This design was run with a modified .lib file in place of the original IHP SG13G2 PDK's. Gate delays, capacitances and power were changed (see the excerpt below), so these are not the results of the original IHP SG13G2. The PDK's .lef, .gds and wire RC files are unchanged.

==> config.mk <==
export PLATFORM = ihp-sg13g2
export DESIGN_NAME = instr_fetch
export DESIGN_NICKNAME = d
export VERILOG_FILES = /design/src/rtl/instr_fetch.sv
export SDC_FILE = /design/constraint.sdc
export NUM_CORES = 1
export LEC_CHECK = 0
export BUFFER_PORTS_ARGS = -buffer_cell sg13g2_buf_2
export CORE_MARGIN = 20
export CORE_UTILIZATION = 55
export CTS_CLUSTER_DIAMETER = 50
export DETAILED_ROUTE_END_ITERATION = 10
export LIB_FILES = /design/modified/sg13g2_stdcell_typ_1p20V_25C.lib
export PLACE_DENSITY_LB_ADDON = 0.1
export SLEW_MARGIN = 40
export SYNTH_ARGS = -nofsm -noshare
export SYNTH_HDL_FRONTEND = slang
export SYNTH_SLANG_ARGS = --single-unit
==> constraint.sdc <==
create_clock -name clk -period 1.8 [get_ports clk]
set_input_delay 0.09 -clock clk [delete_from_list [all_inputs] [get_ports clk]]
set_output_delay 0.09 -clock clk [all_outputs]
set_load 0.05 [all_outputs]
==> src/rtl/instr_fetch.sv <==
// instr_fetch: single-outstanding instruction fetch unit.
// Takes a fetch_start pulse and a pc, issues one word read on the memory port,
// and presents the returned word to decode until it is accepted. Misaligned pc,
// bus errors and (optionally) a watchdog timeout are reported as faults that
// persist until a flush. A flush abandons the fetch, but a request already on
// the bus is never withdrawn: it is drained in DROP and its data is discarded.
// All outputs are registered.
//
// Optional feature: define IFETCH_TIMEOUT_EN to add a REQ/DROP watchdog of
// TIMEOUT_CYCLES cycles. Without it, REQ and DROP wait indefinitely.
module instr_fetch #(
    parameter int TIMEOUT_CYCLES = 200
) (
    input  logic        clk,
    input  logic        reset,
    input  logic        fetch_start,
    input  logic [22:0] pc,
    input  logic        pc_misaligned,
    input  logic        flush,
    output logic        mem_req,
    output logic [22:0] mem_addr,
    input  logic        mem_ack,
    input  logic [31:0] mem_rdata,
    input  logic        mem_err,
    output logic        instr_valid,
    output logic [31:0] instr,
    output logic [22:0] instr_pc,
    input  logic        instr_ready,
    output logic        fault,
    output logic [1:0]  fault_cause,
    output logic        busy
);

    typedef enum logic [2:0] {
        IDLE  = 3'd0,
        REQ   = 3'd1,
        DROP  = 3'd2,
        HOLD  = 3'd3,
        FAULT = 3'd4
    } state_t;

    localparam logic [1:0] CAUSE_NONE     = 2'b00;
    localparam logic [1:0] CAUSE_MISALIGN = 2'b01;
    localparam logic [1:0] CAUSE_BUS      = 2'b10;
    localparam logic [1:0] CAUSE_TIMEOUT  = 2'b11;

    state_t      state_reg;
    state_t      state_next;
    logic        wd_expired;

    logic        mem_req_next;
    logic [22:0] mem_addr_next;
    logic        instr_valid_next;
    logic [31:0] instr_next;
    logic [22:0] instr_pc_next;
    logic        fault_next;
    logic [1:0]  fault_cause_next;
    logic        busy_next;

`ifdef IFETCH_TIMEOUT_EN
    localparam int WD_W = $clog2(TIMEOUT_CYCLES + 1);

    logic [WD_W-1:0] wd_reg;
    logic            in_wait;
    logic            stay_wait;

    assign in_wait    = (state_reg == REQ) || (state_reg == DROP);
    assign stay_wait  = (state_next == REQ) || (state_next == DROP);
    // Expires on the last allowed waiting cycle, so mem_req is high for exactly
    // TIMEOUT_CYCLES cycles before it drops.
    assign wd_expired = in_wait && (wd_reg == WD_W'(TIMEOUT_CYCLES - 1));

    // Watchdog: counts consecutive cycles spent waiting in REQ/DROP, cleared otherwise
    always_ff @(posedge clk) begin
        if (!reset) begin
            wd_reg <= '0;
        end else if (in_wait && stay_wait) begin
            wd_reg <= wd_reg + WD_W'(1);
        end else begin
            wd_reg <= '0;
        end
    end
`else
    // No watchdog: the limit is never reached (a negative limit is meaningless).
    assign wd_expired = (TIMEOUT_CYCLES < 0);
`endif

    // State register
    always_ff @(posedge clk) begin
        if (!reset) begin
            state_reg <= IDLE;
        end else begin
            state_reg <= state_next;
        end
    end

    // Next-state logic: ack beats timeout, flush abandons but never withdraws a request
    always_comb begin
        state_next = state_reg;
        case (state_reg)
            IDLE: begin
                if (fetch_start && !flush) begin
                    state_next = pc_misaligned ? FAULT : REQ;
                end
            end
            REQ: begin
                if (mem_ack) begin
                    if (flush) begin
                        state_next = IDLE;
                    end else begin
                        state_next = mem_err ? FAULT : HOLD;
                    end
                end else if (flush) begin
                    // If the watchdog retires the request this cycle there is nothing left to drain.
                    state_next = wd_expired ? IDLE : DROP;
                end else if (wd_expired) begin
                    state_next = FAULT;
                end
            end
            DROP: begin
                if (mem_ack || wd_expired) begin
                    state_next = IDLE;
                end
            end
            HOLD: begin
                if (instr_ready || flush) begin
                    state_next = IDLE;
                end
            end
            FAULT: begin
                if (flush) begin
                    state_next = IDLE;
                end
            end
            default: state_next = IDLE;
        endcase
    end

    // Output logic: next values of the registered outputs, derived from the transition
    always_comb begin
        mem_req_next     = (state_next == REQ) || (state_next == DROP);
        busy_next        = (state_next != IDLE);
        instr_valid_next = (state_next == HOLD);
        fault_next       = (state_next == FAULT);
        mem_addr_next    = mem_addr;
        instr_next       = instr;
        instr_pc_next    = instr_pc;
        fault_cause_next = CAUSE_NONE;

        // Aligned pc is guaranteed here: a misaligned pc goes to FAULT instead.
        if (state_reg == IDLE && state_next == REQ) begin
            mem_addr_next = pc;
        end

        if (state_reg == REQ && state_next == HOLD) begin
            instr_next    = mem_rdata;
            instr_pc_next = mem_addr;
        end

        if (state_next == FAULT) begin
            if (state_reg == FAULT) begin
                fault_cause_next = fault_cause;
            end else if (state_reg == IDLE) begin
                fault_cause_next = CAUSE_MISALIGN;
            end else if (mem_ack) begin
                fault_cause_next = CAUSE_BUS;
            end else begin
                fault_cause_next = CAUSE_TIMEOUT;
            end
        end
    end

    // Output registers
    always_ff @(posedge clk) begin
        if (!reset) begin
            mem_req     <= 1'b0;
            mem_addr    <= '0;
            instr_valid <= 1'b0;
            instr       <= '0;
            instr_pc    <= '0;
            fault       <= 1'b0;
            fault_cause <= CAUSE_NONE;
            busy        <= 1'b0;
        end else begin
            mem_req     <= mem_req_next;
            mem_addr    <= mem_addr_next;
            instr_valid <= instr_valid_next;
            instr       <= instr_next;
            instr_pc    <= instr_pc_next;
            fault       <= fault_next;
            fault_cause <= fault_cause_next;
            busy        <= busy_next;
        end
    end

endmodule

==> ihp-sg13g2_excerpts/config.mk <==
# Some lines of ihp-sg13g2/config.mk
# A value set with ?= is a default, which the design's own settings replace.
export DONT_USE_CELLS += \
sg13g2_lgcp_1 \
sg13g2_sighold \
sg13g2_slgcp_1 \
sg13g2_dfrbp_2
export IO_PLACER_V ?= Metal2
export IO_PLACER_H ?= Metal3
export CORE_MARGIN ?= 17.5
export PLACE_DENSITY ?= 0.65
export MIN_ROUTING_LAYER    ?= Metal2
export MAX_ROUTING_LAYER    ?= Metal5
==> ihp-sg13g2_excerpts/tech.lef <==
# Some lines of ihp-sg13g2/lef/sg13g2_tech.lef
LAYER Metal2
  TYPE ROUTING ;
  DIRECTION VERTICAL ;
  PITCH 0.48 ;
  WIDTH 0.20 ;
END Metal2
LAYER Metal3
  TYPE ROUTING ;
  DIRECTION HORIZONTAL ;
  PITCH 0.42 ;
  WIDTH 0.20 ;
END Metal3
LAYER Metal4
  TYPE ROUTING ;
  DIRECTION VERTICAL ;
  PITCH 0.48 ;
  WIDTH 0.20 ;
END Metal4
LAYER Metal5
  TYPE ROUTING ;
  DIRECTION HORIZONTAL ;
  PITCH 0.42 ;
  WIDTH 0.20 ;
END Metal5
# Some lines of ihp-sg13g2/lef/sg13g2_stdcell.lef
SITE CoreSite
  CLASS CORE ;
  SIZE 0.48 BY 3.78 ;
END CoreSite
==> ihp-sg13g2_excerpts/setRC.tcl <==
# Some lines of ihp-sg13g2/setRC.tcl
# kohm/um and pF/um, for estimates until the routed wires are extracted.
set_layer_rc -layer Metal2 -resistance 2.53519E-03 -capacitance 1.69121E-04
set_layer_rc -layer Metal3 -resistance 1.54329E-03 -capacitance 1.82832E-04
set_layer_rc -layer Metal4 -resistance 6.31424E-04 -capacitance 1.66454E-04
set_layer_rc -layer Metal5 -resistance 6.84051E-04 -capacitance 8.57431E-05
set_wire_rc -signal -resistance 2.07259E-03 -capacitance 1.73072E-04
set_wire_rc -clock -resistance 2.48603E-03 -capacitance 1.44812E-04
==> ihp-sg13g2_excerpts/modified/cells.lib <==
/* modified .lib: these are not the original PDK's values */
/* An excerpt, not the whole library; the values are the modified ones that the flow read. It holds,
   for a selection of cell families, the type with the most total area after synthesis of run 1. It
   also covers part of the worst setup path after layout of run 1. Some of that path's arcs have
   their delay table, with only the index points near the path's slews and loads. The other tables
   are samples, cut to their first index points. Everything else is left out. */
/* /design/modified/sg13g2_stdcell_typ_1p20V_25C.lib (modified) */
library (sg13g2_stdcell_typ_1p20V_25C) {
  delay_model : table_lookup;
  capacitive_load_unit (1,pf);
  leakage_power_unit : "1pW";
  time_unit : "1ns";
  voltage_unit : "1V";
  nom_voltage : 1.2;
  power_lut_template (POWER_7x7ds1) {
    variable_1 : input_transition_time;
    variable_2 : total_output_net_capacitance;
  }
  lu_table_template (TIMING_DELAY_7x7ds1) {
    variable_1 : input_net_transition;
    variable_2 : total_output_net_capacitance;
  }
  power_lut_template (passive_POWER_7x1ds1) {
    variable_1 : input_transition_time;
  }
  cell (sg13g2_a21oi_1) {
    area : 9.072;
    cell_leakage_power : 93.8711;
    pin (Y) {
      direction : "output";
      function : "!((A1*A2)+B1)";
      max_capacitance : 0.3;
      timing () {
        related_pin : "A2";
        timing_sense : negative_unate;
        timing_type : combinational;
        cell_fall (TIMING_DELAY_7x7ds1) {
          index_1 ("0.0966, 0.174");
          index_2 ("0.001, 0.0234");
          values ( \
            "0.0478666, 0.115885", \
            "0.0603609, 0.137229" \
          );
        }
      }
    }
    pin (A1) {
      direction : "input";
      capacitance : 0.00229058;
    }
    pin (A2) {
      direction : "input";
      capacitance : 0.00231761;
    }
    pin (B1) {
      direction : "input";
      capacitance : 0.0021875;
    }
  }
  cell (sg13g2_and2_1) {
    area : 9.072;
    cell_leakage_power : 122.473;
    pin (X) {
      direction : "output";
      function : "(A*B)";
      max_capacitance : 0.3;
      timing () {
        related_pin : "A";
        timing_sense : positive_unate;
        timing_type : combinational;
        cell_rise (TIMING_DELAY_7x7ds1) {
          index_1 ("0.0186, 0.0966");
          index_2 ("0.001, 0.0234, 0.039");
          values ( \
            "0.0450823, 0.0918558, 0.121574", \
            "0.0669713, 0.114407, 0.144073" \
          );
        }
      }
      internal_power () {
        related_pin : "B";
        rise_power (POWER_7x7ds1) {
          index_1 ("0.0186, 0.0966");
          index_2 ("0.001, 0.0234");
          values ( \
            "0.0108069, 0.0113635", \
            "0.010466, 0.0109643" \
          );
        }
      }
    }
    pin (A) {
      direction : "input";
      capacitance : 0.00292394;
    }
    pin (B) {
      direction : "input";
      capacitance : 0.00291654;
    }
  }
  cell (sg13g2_buf_16) {
    area : 45.36;
    cell_leakage_power : 955.919;
    pin (X) {
      direction : "output";
      function : "A";
      max_capacitance : 4.8;
    }
    pin (A) {
      direction : "input";
      capacitance : 0.0167089;
    }
  }
  cell (sg13g2_buf_2) {
    area : 9.072;
    pin (X) {
      direction : "output";
      function : "A";
      max_capacitance : 0.6;
      timing () {
        related_pin : "A";
        timing_sense : positive_unate;
        timing_type : combinational;
        cell_fall (TIMING_DELAY_7x7ds1) {
          index_1 ("0.0186, 0.0966");
          index_2 ("0.001, 0.0468, 0.078");
          values ( \
            "0.0695944, 0.139728, 0.179785", \
            "0.110955, 0.18257, 0.222724" \
          );
        }
      }
    }
    pin (A) {
      direction : "input";
      capacitance : 0.00256687;
    }
  }
  cell (sg13g2_dfrbpq_1) {
    area : 48.9888;
    cell_leakage_power : 357.361;
    pin (Q) {
      direction : "output";
      function : "IQ";
      max_capacitance : 0.3;
      timing () {
        related_pin : "CLK";
        timing_sense : non_unate;
        timing_type : rising_edge;
        cell_rise (TIMING_DELAY_7x7ds1) {
          index_1 ("0.0186, 0.0966, 0.174");
          index_2 ("0.001, 0.0234, 0.039");
          values ( \
            "0.106292, 0.150658, 0.180113", \
            "0.13184, 0.176597, 0.206131", \
            "0.149295, 0.19397, 0.223496" \
          );
        }
      }
    }
    pin (CLK) {
      direction : "input";
      capacitance : 0.00229883;
      internal_power () {
        rise_power (passive_POWER_7x1ds1) {
          index_1 ("0.0186, 0.0966, 0.174");
          values ( \
            "0.0124829, 0.0120464, 0.0120762" \
          );
        }
      }
    }
    pin (D) {
      direction : "input";
      capacitance : 0.00117828;
    }
    pin (RESET_B) {
      direction : "input";
      capacitance : 0.00422193;
    }
    ff (IQ,IQN) {
      clear : "RESET_B'";
      clocked_on : "CLK";
      next_state : "D";
    }
  }
  cell (sg13g2_dlygate4sd3_1) {
    area : 16.3296;
    pin (X) {
      direction : "output";
      function : "A";
      max_capacitance : 0.3;
      timing () {
        related_pin : "A";
        timing_sense : positive_unate;
        timing_type : combinational;
        cell_fall (TIMING_DELAY_7x7ds1) {
          index_1 ("0.0186, 0.0966");
          index_2 ("0.001, 0.0234, 0.039");
          values ( \
            "0.40918, 0.498239, 0.54324", \
            "0.458365, 0.547397, 0.591808" \
          );
        }
      }
    }
    pin (A) {
      direction : "input";
      capacitance : 0.00147171;
    }
  }
  cell (sg13g2_inv_1) {
    area : 5.4432;
    cell_leakage_power : 35.9118;
    pin (Y) {
      direction : "output";
      function : "!(A)";
      max_capacitance : 0.3;
      timing () {
        related_pin : "A";
        timing_sense : negative_unate;
        timing_type : combinational;
        cell_rise (TIMING_DELAY_7x7ds1) {
          index_1 ("0.0186, 0.0966, 0.174");
          index_2 ("0.001, 0.0234");
          values ( \
            "0.0148066, 0.0611258", \
            "0.02868, 0.0917129", \
            "0.0356107, 0.115942" \
          );
        }
      }
    }
    pin (A) {
      direction : "input";
      capacitance : 0.0026954;
    }
  }
  cell (sg13g2_mux2_1) {
    area : 18.144;
    cell_leakage_power : 152.73;
    pin (X) {
      direction : "output";
      function : "(!S*A0)+(S*A1)";
      max_capacitance : 0.3;
      timing () {
        related_pin : "A0";
        timing_sense : positive_unate;
        timing_type : combinational;
        cell_rise (TIMING_DELAY_7x7ds1) {
          index_1 ("0.0186, 0.0966, 0.174");
          index_2 ("0.001, 0.0234");
          values ( \
            "0.0847611, 0.160528", \
            "0.122863, 0.198986", \
            "0.14879, 0.225872" \
          );
        }
      }
      internal_power () {
        related_pin : "S";
        rise_power (POWER_7x7ds1) {
          index_1 ("0.0186, 0.0966, 0.174");
          index_2 ("0.001, 0.0234, 0.039");
          values ( \
            "0.010166, 0.0105923, 0.0106231", \
            "0.0100637, 0.0104683, 0.0105337", \
            "0.0100287, 0.0103541, 0.0104231" \
          );
        }
      }
    }
    pin (A0) {
      direction : "input";
      capacitance : 0.0030308;
    }
    pin (A1) {
      direction : "input";
      capacitance : 0.00314422;
    }
    pin (S) {
      direction : "input";
      capacitance : 0.00550484;
    }
  }
  cell (sg13g2_nand2_1) {
    area : 7.2576;
    cell_leakage_power : 82.0581;
    pin (Y) {
      direction : "output";
      function : "!(A*B)";
      max_capacitance : 0.3;
    }
    pin (A) {
      direction : "input";
      capacitance : 0.00227988;
    }
    pin (B) {
      direction : "input";
      capacitance : 0.00235271;
    }
  }
  cell (sg13g2_nand4_1) {
    area : 10.8864;
    pin (Y) {
      direction : "output";
      function : "!(A*B*C*D)";
      max_capacitance : 0.3;
      timing () {
        related_pin : "C";
        timing_sense : negative_unate;
        timing_type : combinational;
        cell_fall (TIMING_DELAY_7x7ds1) {
          index_1 ("0.0186, 0.0966");
          index_2 ("0.039, 0.0648, 0.108");
          values ( \
            "0.413787, 0.634269, 1.0031", \
            "0.446928, 0.66804, 1.03743" \
          );
        }
      }
    }
    pin (A) {
      direction : "input";
      capacitance : 0.00226811;
    }
    pin (B) {
      direction : "input";
      capacitance : 0.00237817;
    }
    pin (C) {
      direction : "input";
      capacitance : 0.00239297;
    }
    pin (D) {
      direction : "input";
      capacitance : 0.00236948;
    }
  }
  cell (sg13g2_nor2_1) {
    area : 7.2576;
    cell_leakage_power : 49.7541;
    pin (Y) {
      direction : "output";
      function : "!(A+B)";
      max_capacitance : 0.3;
    }
    pin (A) {
      direction : "input";
      capacitance : 0.00307109;
    }
    pin (B) {
      direction : "input";
      capacitance : 0.00294825;
    }
  }
  cell (sg13g2_nor2_2) {
    area : 10.8864;
    pin (Y) {
      direction : "output";
      function : "!(A+B)";
      max_capacitance : 0.3;
      timing () {
        related_pin : "A";
        timing_sense : negative_unate;
        timing_type : combinational;
        cell_rise (TIMING_DELAY_7x7ds1) {
          index_1 ("0.0186, 0.0966, 0.174");
          index_2 ("0.001, 0.0234");
          values ( \
            "0.0323036, 0.0870865", \
            "0.051437, 0.112256", \
            "0.0611641, 0.131799" \
          );
        }
      }
    }
    pin (A) {
      direction : "input";
      capacitance : 0.00586135;
    }
    pin (B) {
      direction : "input";
      capacitance : 0.00566036;
    }
  }
  cell (sg13g2_o21ai_1) {
    area : 9.072;
    cell_leakage_power : 146.902;
    pin (Y) {
      direction : "output";
      function : "!((A1+A2)*B1)";
      max_capacitance : 0.3;
      timing () {
        related_pin : "A1";
        timing_sense : negative_unate;
        timing_type : combinational;
        cell_rise (TIMING_DELAY_7x7ds1) {
          index_1 ("0.0186, 0.0966");
          index_2 ("0.001, 0.0234, 0.039");
          values ( \
            "0.070852, 0.237045, 0.350843", \
            "0.101069, 0.271394, 0.385492" \
          );
        }
      }
    }
    pin (A1) {
      direction : "input";
      capacitance : 0.00357384;
    }
    pin (A2) {
      direction : "input";
      capacitance : 0.00354104;
    }
    pin (B1) {
      direction : "input";
      capacitance : 0.00340221;
    }
  }
  cell (sg13g2_or2_1) {
    area : 9.072;
    cell_leakage_power : 125.236;
    pin (X) {
      direction : "output";
      function : "(A+B)";
      max_capacitance : 0.3;
      timing () {
        related_pin : "A";
        timing_sense : positive_unate;
        timing_type : combinational;
        cell_rise (TIMING_DELAY_7x7ds1) {
          index_1 ("0.0186, 0.0966, 0.174");
          index_2 ("0.001, 0.0234, 0.039");
          values ( \
            "0.0653854, 0.141916, 0.192298", \
            "0.108495, 0.185632, 0.236076", \
            "0.136297, 0.214442, 0.264838" \
          );
        }
      }
    }
    pin (A) {
      direction : "input";
      capacitance : 0.00264156;
    }
    pin (B) {
      direction : "input";
      capacitance : 0.00245792;
    }
  }
  cell (sg13g2_tiehi) {
    area : 7.2576;
    cell_leakage_power : 34.259;
    pin (L_HI) {
      direction : "output";
      function : "1";
    }
  }
}
The following results are with the modified .lib, not the original.
After elaboration in Yosys (flattened, before gate mapping)
Index checks and enable logic that the tools add are counted.
Word-level totals
  logic and storage cells: 38
  bits of input ports: 63
  output and inout bits: 84
  register bits: 87
Operators by class
  multiplexer cells: 12
  reductions and logical operators: 9
  eq/ne operators: 8
Operators by type and width (number)
  $mux W3: 9
  $pmux W3 S5: 1
  $eq A3 B2 Y1 const B: 4
  $eq A3 B1 Y1 const B: 2
  $eq A3 B3 Y1 const B: 2
  $logic_and A1 B1 Y1: 3
  $logic_not A3 Y1: 1
  $reduce_bool A3 Y1: 1
  $logic_or A1 B1 Y1: 2
  $mux W2: 1
  $reduce_and A2 Y1: 1
  $logic_not A1 Y1: 1
  $mux W1: 1

Logic depth before layout (Yosys ltp)
Gate-level depths: netlist of run 1.
  word-level depth: 6
  mapped depth: 6

Worst setup path before layout of run 1
No wires, ideal clock.
  kind: register -> register
  start: register state_reg[2]
  end: register instr[0]
  setup time: 0.078 ns
  clock period less this slack: 0.943 ns
  stages on the path, launching flop included: 7
  data arrival time: 0.865 ns
  setup slack: 0.857 ns
  buffers on the path: 2
  cell sequence: dfrbpq_1 > nor2b_2 > nand3b_1 > buf_8 > buf_16 > mux2_1 > and2_1
Between the ends
  word-level cells in the longest chain between the ends: 5
  elaborated cells on any way between the ends: 14
RTL lines
  start, declared: RTL line 47  | state_t state_reg;
  start signal, assigned: RTL line 93  | state_reg <= state_next;
  $mux W3: RTL line 113  | end else if (flush) begin
  $mux W3: RTL line 107  | if (mem_ack) begin
  $pmux W3 S5: RTL line 100  | case (state_reg)
  $eq A3 B2 Y1: RTL line 155  | if (state_reg == REQ && state_next == HOLD) begin
  $logic_and A1 B1 Y1 (*): RTL line 155
  end signal, assigned: RTL line 188  | instr <= instr_next;
  end, declared: RTL line 26  | output logic [31:0] instr,
Mark *: on every way between the ends. The rest lies on a longest branch, timed or not.
A chain may end at the register's enable or synchronous reset.

Worst setup path in the final report of run 1
  start: input port flush
  end: register mem_addr[5]
Between the ends
  word-level cells in the longest chain between the ends: 6
  elaborated cells on any way between the ends: 12
RTL lines
  start, declared: RTL line 19  | input logic flush,
  $logic_not A1 Y1: RTL line 102  | if (fetch_start && !flush) begin
  $logic_and A1 B1 Y1: RTL line 102
  $mux W3: RTL line 102
  $pmux W3 S5 (*): RTL line 100
  $eq A3 B1 Y1 (*): RTL line 151  | if (state_reg == IDLE && state_next == REQ) begin
  $logic_and A1 B1 Y1 (*): RTL line 151
  end signal, assigned: RTL line 186  | mem_addr <= mem_addr_next;
  end, declared: RTL line 21  | output logic [22:0] mem_addr,
Marked as above.

Cells and area after synthesis of run 1, for the excerpt's cell types
Instances and area
  dfrbpq_1: number 86, area of all instances 4213.0 um^2
  mux2_1: number 50, area of all instances 907.2 um^2
  and2_1: number 58, area of all instances 526.2 um^2
  nand2_1: number 47, area of all instances 341.1 um^2
  a21oi_1: number 29, area of all instances 263.1 um^2
  buf_16: number 5, area of all instances 226.8 um^2
  nor2_1: number 5, area of all instances 36.3 um^2
  o21ai_1: number 3, area of all instances 27.2 um^2
  inv_1: number 4, area of all instances 21.8 um^2
  nand4_1: number 2, area of all instances 21.8 um^2
  or2_1: number 2, area of all instances 18.1 um^2
  nor2_2: number 1, area of all instances 10.9 um^2
  buf_2: number 1, area of all instances 9.1 um^2
  tiehi: number 1, area of all instances 7.3 um^2
  other types (12): number 36, area of all instances 442.7 um^2
  all cells: number 330, area of all instances 7072.5 um^2

Slew, load and delay along the final worst setup path of run 1
With extracted wires. A load is pins plus wire; the timer also models wire resistance, so a delay can differ from the table's value at that load.
Start of the path
  kind: input -> register
  arrival at the input port: 0.0900 ns
Arc by arc
  dlygate4sd3_1: timing arc A to X, transitions fall to fall, wire delay to the input 0.0000 ns, input transition 0.0000 ns, fanout 1, output load 0.0039 pF, cell delay 0.4089 ns, output arrival 0.4989 ns
  buf_2: timing arc A to X, transitions fall to fall, wire delay to the input 0.0000 ns, input transition 0.0448 ns, fanout 5, output load 0.0218 pF, cell delay 0.1155 ns, output arrival 0.6145 ns
  nor2_2: timing arc A to Y, transitions fall to rise, wire delay to the input 0.0002 ns, input transition 0.0520 ns, fanout 5, output load 0.0207 pF, cell delay 0.0909 ns, output arrival 0.7056 ns
  nand4_1: timing arc C to Y, transitions rise to fall, wire delay to the input 0.0001 ns, input transition 0.0860 ns, fanout 7, output load 0.0408 pF, cell delay 0.4575 ns, output arrival 1.1632 ns
  nand2_1: timing arc B to Y, transitions fall to rise, wire delay to the input 0.0012 ns, input transition 0.5036 ns, fanout 1, output load 0.0028 pF, cell delay 0.1199 ns, output arrival 1.2844 ns
  a21oi_1: timing arc A2 to Y, transitions rise to fall, wire delay to the input 0.0000 ns, input transition 0.1044 ns, fanout 1, output load 0.0027 pF, cell delay 0.0543 ns, output arrival 1.3387 ns
  dlygate4sd3_1: timing arc A to X, transitions fall to fall, wire delay to the input 0.0000 ns, input transition 0.0299 ns, fanout 1, output load 0.0046 pF, cell delay 0.4304 ns, output arrival 1.7691 ns
At the end point
  data arrival time: 1.7692 ns
  required time: 2.1017 ns
  setup slack: 0.3325 ns

The following results are with the modified .lib, not the original.
==> impl_metrics.toml, run 1 <==
[sta]
maxSlewHeadroom_pct = 79.9
fin_crit_ns = 1.47
slew_violations = 0
finalSetupTns_ns = 0
drv_fanout = 1
worst_pin_slew_ns = 0.504
timing.final.hold_violations = 0
post-route-period-util_pct = 81.5
rsz0062_at_grt = "false"
clock_skew_ns = 0.00609
setup_violations = 0
fmax_mhz = 681
whs_ns = 0.0358

[drt]
drc = 0
ant_nets = 0
via_per_inst = 5.05
drtIter0Drc = 177
drt_first_pass_iters = 4
num_vias = 3328
routed_wl_um = 17400
wl_per_cell_um = 26.4

[cts]
cts_buffers = 17
cts_tree = "built"
cts-root-buf = "buf_4"
cts.htree.levels = 4
clock-sinks = 86
clk_latency_ns = 0.39
cts_resized = 0
cts_buffer_depth = 2
clk_pin_slew_worst_paths_ns = 0.04

[synth]
synth_top_cell_by_area = "dfrbpq_1"
syn-instance-count = 330
yosysMostFrequentCell = "dfrbpq_1"
avgSynthCellArea_um2 = 21.4
synth-seq-cells = 86
synthTopCellsByCount = "dfrbpq_1, and2_1, mux2_1"
yosysUniqueCellTypes = 26
synth_flop_cell = "dfrbpq_1"
yosys_warnings = 1
ys_seq_area_share_pct = 59.6
synth_area_um2 = 7070
ys_top_cells_by_area = "dfrbpq_1, mux2_1, and2_1, nand2_1, a21oi_1"
synth_top_area_share_pct = 59.6

[final_layout]
fin_area_um2 = 10300
syn2layout_area_growth_pct = 46.1
antennaDiodeCount = 0
fin_cells = 659
largest_reg_flops = 32
regMostFlops = "instr"
top_regs = "instr x32, instr_pc x23, mem_addr x23"
nets = 714
final_layout_size_suffix_gt1_share_pct = 27.9
num-fill-cells = 435

[pwr]
internal-power_w = 0.00362
clock_power_share_pct = 24.1
p_comb_share_pct = 6.0
peakVddDrop_mv = 13.0
pwr-share-seq_pct = 69.9
p_leak_nw = 145
p_total_w = 0.00424
netSwitchingPower_w = 0.000611
switching_share_pct = 14.4
powerDensity_nw_per_um2 = 410

[floorplanning]
die_x_um = 153
ios = 147
num_rows = 29
tap_cells = 0
chipHeight_um = 153
initial_core_util_pct = 57.2
die_area_um2 = 23500
core_um2 = 12400

[outcome]
violations = "max-fanout violations"
outcome = "finished, violations left"

[worst_setup_path]
end_kind = "register"
rr_startpoint = "state_reg[2]$_SDFF_PN0_"
start_kind = "input pin"
crit_type = "in -> reg"
arrival_ns = 1.77
r2r_slack_ns = 0.40
ff2ff_path_depth = 5
cp.required_ns = 2.10
crit_fanout = 7
r2r-end = "mem_addr[5]$_SDFFE_PN0P_"

[placed_design]
gp_congestion = 0.557
dp_hpwl_um = 12300
dp_cells = 571
io_buffer_count = 146
post_dp_cell_area_um2 = 8850

[global_routing]
grt_antenna_before_repair = 0
grt_overflow = 0
grt_pass1_vias = 3466
grt_pass1_wl_um = 26200
grt_usage_pct = 10.2
grt_max_degree = 17

[hold_path]
min_path_type = "in -> reg"
holdPathStages = 5
hold_end = "state_reg[2]$_SDFF_PN0_"
hp-start = "mem_err"

[flow_run]
drv_cap = 0
-- how the worst max path moves through the flow --
| stage | cells after the start | endpoint | startpoint | slack [ns] |
|---|---|---|---|---|
| floorplan | 6 | instr[0]$_SDFFE_PN0P_ | state_reg[2]$_SDFF_PN0_ | 0.86 |
| global placement | 7 | instr[30]$_SDFFE_PN0P_ | mem_err | 0.67 |
| detailed placement | 6 | mem_addr[12]$_SDFFE_PN0P_ | flush | 0.61 |
| CTS | 7 | mem_addr[5]$_SDFFE_PN0P_ | flush | 0.36 |
| global route | 7 | mem_addr[5]$_SDFFE_PN0P_ | flush | 0.26 |
| finish | 7 | mem_addr[5]$_SDFFE_PN0P_ | flush | 0.33 |
-- stage by stage --
stage	utilization [%]	setup WS [ns]
CTS	83.6	0.355
finish	83.6	0.333
global placement	71.6	0.669
detailed placement	71.6	0.610
floorplan	-	0.857
global route	83.6	0.256
-- worst max-delay path, stage by stage --
cell and delay, ns:
dlygate4sd3_1 0.41, buf_2 0.12, nor2_2 0.09, nand4_1 0.46
nand2_1 0.12, a21oi_1 0.05, dlygate4sd3_1 0.43
-- power by group through the flow --
stage	Clock [W]	Sequential [W]	Combinational, W
after floorplan	0	0.00303	0.0000732
after global placement	0	0.00300	0.000176
after detailed placement	0	0.00300	0.000180
after CTS	0.00103	0.00296	0.000242
after global routing	0.00111	0.00296	0.000273
final	0.00102	0.00296	0.000253
-- layer usage --
layer	GRT usage, %	vias up	routed length (µm)	part of all wire (%)
Metal4	0.350	0	410	2.4
Metal1	-	1734	-	-
Metal3	13.5	77	6530	38
Metal5	0	-	0	0
Metal2	29.0	1517	10400	60
-- cell type report --
| cell class | count | area, µm² | area share, % |
|---|---|---|---|
| Sequential cell | 86 | 4210 | 40.8 |
| Timing Repair Buffer | 237 | 2550 | 24.7 |
| Multi-Input combinational cell | 219 | 2440 | 23.6 |
| Tie cell | 86 | 624 | 6.04 |
| Clock buffer | 27 | 483 | 4.67 |
| Inverter | 4 | 21.8 | 0.211 |
-- timing repair --
action	4_1_cts	5_1_grt
hold buffers	61	0
endpoints found under the hold margin	62	0
setup buffers	0	0
-- placed cells by master, fill, tap and decap left out, drive strengths merged, types with 6 or more instances in the layout --
cell and count:
a21oi 29, and2 58, buf 203, dfrbpq 86, dlygate4sd3 61, mux2 55
nand2 47, nor2 6, tiehi 86
-- kinds of logic after synthesis --
family | share of synthesized area (%)
AOI/OAI and AO/OA | 4.28
buffers and inverters | 5.82
DFF | 59.6
muxes | 14.2
other | 0.103
and+or+nand+nor | 16.0
No activity file was read; power rests on OpenSTA's default activity.
==> inputs of run 2 (changes only) <==
- ABC_AREA: unset -> 1
- CORE_UTILIZATION: 55 -> 52
- clock period: 1.8 -> 1.5 ns (I/O delays scaled with it)
The following results are with the modified .lib, not the original.
==> run 2 against run 1 <==
Against the previous run:
- the run still ends with max-fanout violations unresolved
- core utilization fell by 5.1 points
- setup slack worse by 0.16 ns
- final cell count increased by 31%
- via count is 28% higher
- global-route usage shrank 0.77 points
- total power is 21% higher
- clock skew decreased by 0.0023 ns
- area after synthesis grew 8.1%
- clock-buffer cell count is the same
- wire length grew 2.4%
- critical endpoint is now fault_cause[0]$_SDFFE_PN0N_
- highest routed layer unchanged
==> impl_metrics.toml, run 2 <==
[outcome]
outcome = "finished, violations left"
violations = "max-fanout violations"

[pwr]
p_total_w = 0.00511
p_leak_nw = 177
peakVddDrop_mv = 5.81
powerDensity_nw_per_um2 = 459

[worst_setup_path]
rr_startpoint = "state_reg[2]$_SDFF_PN0_"
cp-endpoint = "fault_cause[0]$_SDFFE_PN0N_"
cp-startpoint = "state_reg[2]$_SDFF_PN0_"
cp.required_ns = 1.80
crit_type = "reg -> reg"
cp_slowest_cell = "dlygate4sd3_1"
ff2ff_path_depth = 9
r2r-end = "fault_cause[0]$_SDFFE_PN0N_"
start_kind = "register"
r2r_slack_ns = 0.17
crit_buf_inv = 4
end_kind = "register"
crit_cells = 9
crit_chain = "nor3_2, buf_2, a21oi_1, nor2_1, dlygate4sd3_1, inv_1, nor2_1, inv_1, nor3_1"
max_stage_delay_ns = 0.43
crit_fanout = 7
path_delay_family = "buffers and inverters"
arrival_ns = 1.63

[synth]
yosysMostFrequentCell = "inv_1"
synthTopCellsByCount = "inv_1, a21oi_1, dfrbpq_1"
ys_top_cells_by_area = "dfrbpq_1, a21oi_1, inv_1, nand3_1, nor2_1"
synth_top_cell_by_area = "dfrbpq_1"
ys_seq_area_share_pct = 55.1
synth-seq-cells = 86
syn-instance-count = 519
yosys_warnings = 1
synth_area_um2 = 7640
yosysUniqueCellTypes = 17
synth_top_area_share_pct = 55.1
avgSynthCellArea_um2 = 14.7
synth_flop_cell = "dfrbpq_1"

[cts]
clk_latency_ns = 0.38
clock-sinks = 86
cts_tree = "built"
cts_setup_buffers = 0
clk_pin_slew_worst_paths_ns = 0.04
cts_buffer_depth = 2
cts.htree.levels = 4
cts_buffers = 17
cts-root-buf = "buf_4"

[drt]
routed_wl_um = 17800
drt_first_pass_iters = 4
ant_nets = 0
drtIter0Drc = 190
drc = 0
via_per_inst = 4.96
num_vias = 4274
wl_per_cell_um = 20.6

[final_layout]
final_layout_size_suffix_gt1_share_pct = 20.6
layout_commonest_cell = "buf_2"
syn2layout_area_growth_pct = 45.6
top_regs = "instr x32, instr_pc x23, mem_addr x23"
regMostFlops = "instr"
nets = 917
largest_reg_flops = 32
final_util_pct = 78.5
antennaDiodeCount = 0
final_cell_mix = "buf_2, inv_1, a21oi_1"
fin_area_um2 = 11100

[sta]
slew_violations = 0
drv_fanout = 1
clock_skew_ns = 0.00381
timing.final.hold_violations = 0
post-route-period-util_pct = 88.8
worst_pin_slew_ns = 0.247
setup_violations = 0
fmax_mhz = 750
finalSetupTns_ns = 0
maxSlewHeadroom_pct = 90.1
fin_crit_ns = 1.33
rsz0062_at_grt = "false"

[placed_design]
gp_congestion = 0.560
io_buffer_count = 146
post_dp_cell_area_um2 = 9630
dp_hpwl_um = 13300

[global_routing]
grt_pass1_vias = 4332
grt_pass1_wl_um = 28000
grt_antenna_before_repair = 0
grt_overflow = 0
grt_usage_pct = 9.43
grt_max_degree = 17

[floorplanning]
tap_cells = 0
chipHeight_um = 161
core_um2 = 14200
die_x_um = 161
die_area_um2 = 26000
ios = 147
initial_core_util_pct = 53.9
num_rows = 31

[flow_run]
drv_cap = 0

[hold_path]
min_path_type = "in -> reg"
run 2: repair_timing:
action,in CTS,in global routing
hold buffers,62,0
resized for setup,0,1
endpoints found under the setup margin,0,1
endpoints found under the hold margin,62,0
run 2: worst min-delay path by stage:
| stage | from | endpoint | slack (ns) | depth (start not counted) |
|---|---|---|---|---|
| finish | fetch_start | mem_req$_SDFF_PN0_ | 0.03 | 6 |
| global placement | fault_cause[1]$_SDFFE_PN0N_ | fault_cause[1]$_SDFFE_PN0N_ | 0.21 | 2 |
| global route | fetch_start | mem_req$_SDFF_PN0_ | 0.02 | 6 |
| CTS | fetch_start | mem_req$_SDFF_PN0_ | 0.007 | 6 |
| floorplan | reset | instr_valid$_SDFF_PN0_ | 0.14 | 1 |
| detailed placement | fault_cause[1]$_SDFFE_PN0N_ | fault_cause[1]$_SDFFE_PN0N_ | 0.21 | 2 |
run 2: cell type report:
class                   instances  area, µm²
inverters                     125        682
clock buffers                  27        483
flip-flops and latches         86       4210
tie cells                      86        624
multi-input cells             270       2350
repair buffers                268       2780
fillers                       599       3050
run 2: worst reg2reg max path: stages, from the launching register on:
cell	delay [ns]
dfrbpq_1	0.15
nor3_2	0.15
buf_2	0.19
a21oi_1	0.06
nor2_1	0.05
dlygate4sd3_1	0.43
inv_1	0.04
nor2_1	0.08
inv_1	0.04
nor3_1	0.07
run 2: logic make-up after synthesis:
group	after synthesis	share of synthesized area, %
AO/OA/AOI/OAI	120	14.3
buffers and inverters	162	14.1
flip-flops	86	55.1
other	1	0.0949
AND/OR/NAND/NOR	150	16.4
run 2: power breakdown:
part | switching (W) | internal [W] | total (W)
Sequential | 0.0000191 | 0.00355 | 0.00357
Clock | 0.000535 | 0.000672 | 0.00121
Combinational | 0.000196 | 0.000139 | 0.000335
Total | 0.000749 | 0.00436 | 0.00511
run 2: through the flow:
stage | std cells | hold WS (ns) | setup WS [ns]
after detailed placement | 773 | 0.209 | 0.208
after global routing | 862 | 0.0220 | 0.0681
after floorplan | 604 | 0.135 | 0.599
after CTS | 862 | 0.00716 | 0.133
final | 862 | 0.0260 | 0.168
after global placement | 773 | 0.209 | 0.313
run 2: routing by layer:
metal / vias up / global-route usage [%] / wire length, µm
Metal1: 2294 / - / -
Metal2: 1901 / 25.3 / 10000
Metal3: 79 / 13.8 / 7350
Metal4: 0 / 0 / 417
Metal5: - / 0 / 0
==> inputs of run 3 (changes only) <==
- BUFFER_PORTS_ARGS: -buffer_cell sg13g2_buf_2 -> -buffer_cell sg13g2_buf_4
The following results are with the modified .lib, not the original.
==> run 3 against run 2 <==
Against the previous run:
- largest cell class unchanged
- global-route usage grew 0.52 points
- cell area grew 7.6%
- flip-flop and latch count unchanged
- die area stayed put
- setup slack improved by 0.025 ns
- final cell count is 0.81% higher
- sequential share of layout area decreased by 2.7 points
- largest power group unchanged
- the run still ends with max-fanout violations unresolved
- register-to-register slack better by 0.03 ns
- highest routed layer is now Metal5
- first-iteration DRC count increased by 11%
==> impl_metrics.toml, run 3 (synthesis gave the netlist of run 2 again) <==
[placed_design]
post_dp_cell_area_um2 = 10500
dp_hpwl_um = 14000
gp_congestion = 0.555
dp_cells = 780
io_buffer_count = 146

[pwr]
powerDensity_nw_per_um2 = 431
peakVddDrop_mv = 7.80
switching_share_pct = 14.7
pwr-share-seq_pct = 69.3
clock_power_share_pct = 23.4
internal-power_w = 0.00440
netSwitchingPower_w = 0.000760
p_leak_nw = 161
p_comb_share_pct = 7.4

[final_layout]
top_regs = "instr x32, instr_pc x23, mem_addr x23"
layout_commonest_cell = "buf_4"
antennaDiodeCount = 0
syn2layout_area_growth_pct = 56.6
nets = 924
final_cell_mix = "buf_4, inv_1, a21oi_1"
largest_reg_flops = 32
num-fill-cells = 543
fin_cells = 869
fin_area_um2 = 12000
regMostFlops = "instr"
final_layout_size_suffix_gt1_share_pct = 20.3

[drt]
wl_metal2_um = 10700
wl_per_cell_um = 21.4
via_per_inst = 4.99
top_layer_used = "Metal5"
drtIter0Drc = 211
drt_first_pass_iters = 5
drc = 0
num_vias = 4334
wl_metal4_um = 543
ant_nets = 0
routed_wl_um = 18600
wl_metal3_um = 7390

[cts]
cts_setup_buffers = 0
cts-root-buf = "buf_4"
clk_pin_slew_worst_paths_ns = 0.04
cts_buffers = 17
cts.htree.levels = 4
clock-sinks = 86
cts_buffer_depth = 2
clk_latency_ns = 0.38
cts_tree = "built"

[sta]
maxSlewHeadroom_pct = 91.6
fin_crit_ns = 1.31
setup_violations = 0
rsz0062_at_grt = "false"
post-route-period-util_pct = 87.2
drv_fanout = 1
worst_pin_slew_ns = 0.211
timing.final.hold_violations = 0
clock_skew_ns = 0.00264
fmax_mhz = 765
slew_violations = 0
finalSetupTns_ns = 0

[global_routing]
grt_overflow = 0
grt_pass1_vias = 4408
grt_pass1_wl_um = 29500
grt_antenna_before_repair = 0
grt_max_degree = 17
grt_usage_pct = 9.95

[floorplanning]
core_um2 = 14200
initial_core_util_pct = 53.9
die_x_um = 161
die_area_um2 = 26000
tap_cells = 0
num_rows = 31
chipHeight_um = 161
ios = 147

[hold_path]
hp-start = "mem_err"
min_path_type = "in -> reg"

[worst_setup_path]
max_stage_delay_ns = 0.23
cp.required_ns = 1.80
crit_type = "reg -> reg"
crit_fanout = 8
cp_slowest_cell = "buf_1"
rr_startpoint = "state_reg[2]$_SDFF_PN0_"
crit_chain = "nor3_2, buf_1, buf_1, buf_1, buf_1, nand3_1, a21oi_1"
crit_top_cell = "buf_1"
path_delay_family = "buffers and inverters"
arrival_ns = 1.61
crit_buf_inv = 4
cp-startpoint = "state_reg[2]$_SDFF_PN0_"
end_kind = "register"
start_kind = "register"

[outcome]
violations = "max-fanout violations"
outcome = "finished, violations left"

[flow_run]
drv_cap = 0
==> run 3: cell count changes in the layout (fill, tap and decap cells not counted) <==
cell and change:
buf_2 -148, buf_1 +9, buf_4 +146
==> run 3: timing repair <==
action,in CTS,in global routing
resized for setup,0,0
endpoints found under the hold margin,62,0
hold buffers,62,0
==> run 3: power groups by stage <==
stage                     sequential (W)  clock (W)  combinational, W
final                            0.00357    0.00120          0.000382
after floorplan                  0.00367          0         0.0000935
after CTS                        0.00357    0.00124          0.000369
after global routing             0.00357    0.00133          0.000414
after global placement           0.00361          0          0.000285
after detailed placement         0.00362          0          0.000291
==> run 3: worst min-delay path: cells and delay by family <==
family,cells,cell delay [ns]
AO/OA/AOI/OAI,1,0.04
AND/OR/NAND/NOR,4,0.21
buffers and inverters,1,0.08
==> run 3: path summary, 6_finish.rpt <==
path	endpoint	slack, ns	cells past startpoint
min reg2reg	fault_cause[1]$_SDFFE_PN0N_	0.22	2
max	instr[20]$_SDFFE_PN0P_	0.19	7
min	state_reg[1]$_SDFF_PN0_	0.06	6
max reg2reg	instr[20]$_SDFFE_PN0P_	0.19	7
==> run 3: cell type report <==
class                      count  area [µm²]  share of cell area (%)
multi-input combinational    270        2350                    19.6
inverter                     125         682                    5.70
tie                           86         624                    5.21
clock buffer                  27         483                    4.03
sequential                    86        4210                    35.2
timing repair buffer         275        3620                    30.2
==> run 3: per-layer routing <==
metal,up-vias,GRT usage (%)
Metal1,2312,-
Metal2,1919,27.3
Metal3,97,13.9
Metal4,6,0.210
Metal5,-,0
==> run 3: stage by stage <==
step / hold slack [ns] / utilization, % / total power [W] / worst slack, ns
floorplan: 0.135 / - / 0.00376 / 0.599
global placement: 0.213 / 73.9 / 0.00390 / 0.335
detailed placement: 0.213 / 73.9 / 0.00391 / 0.236
CTS: 0.0251 / 84.4 / 0.00518 / 0.235
global route: 0.0412 / 84.4 / 0.00532 / 0.0658
finish: 0.0555 / 84.4 / 0.00516 / 0.193
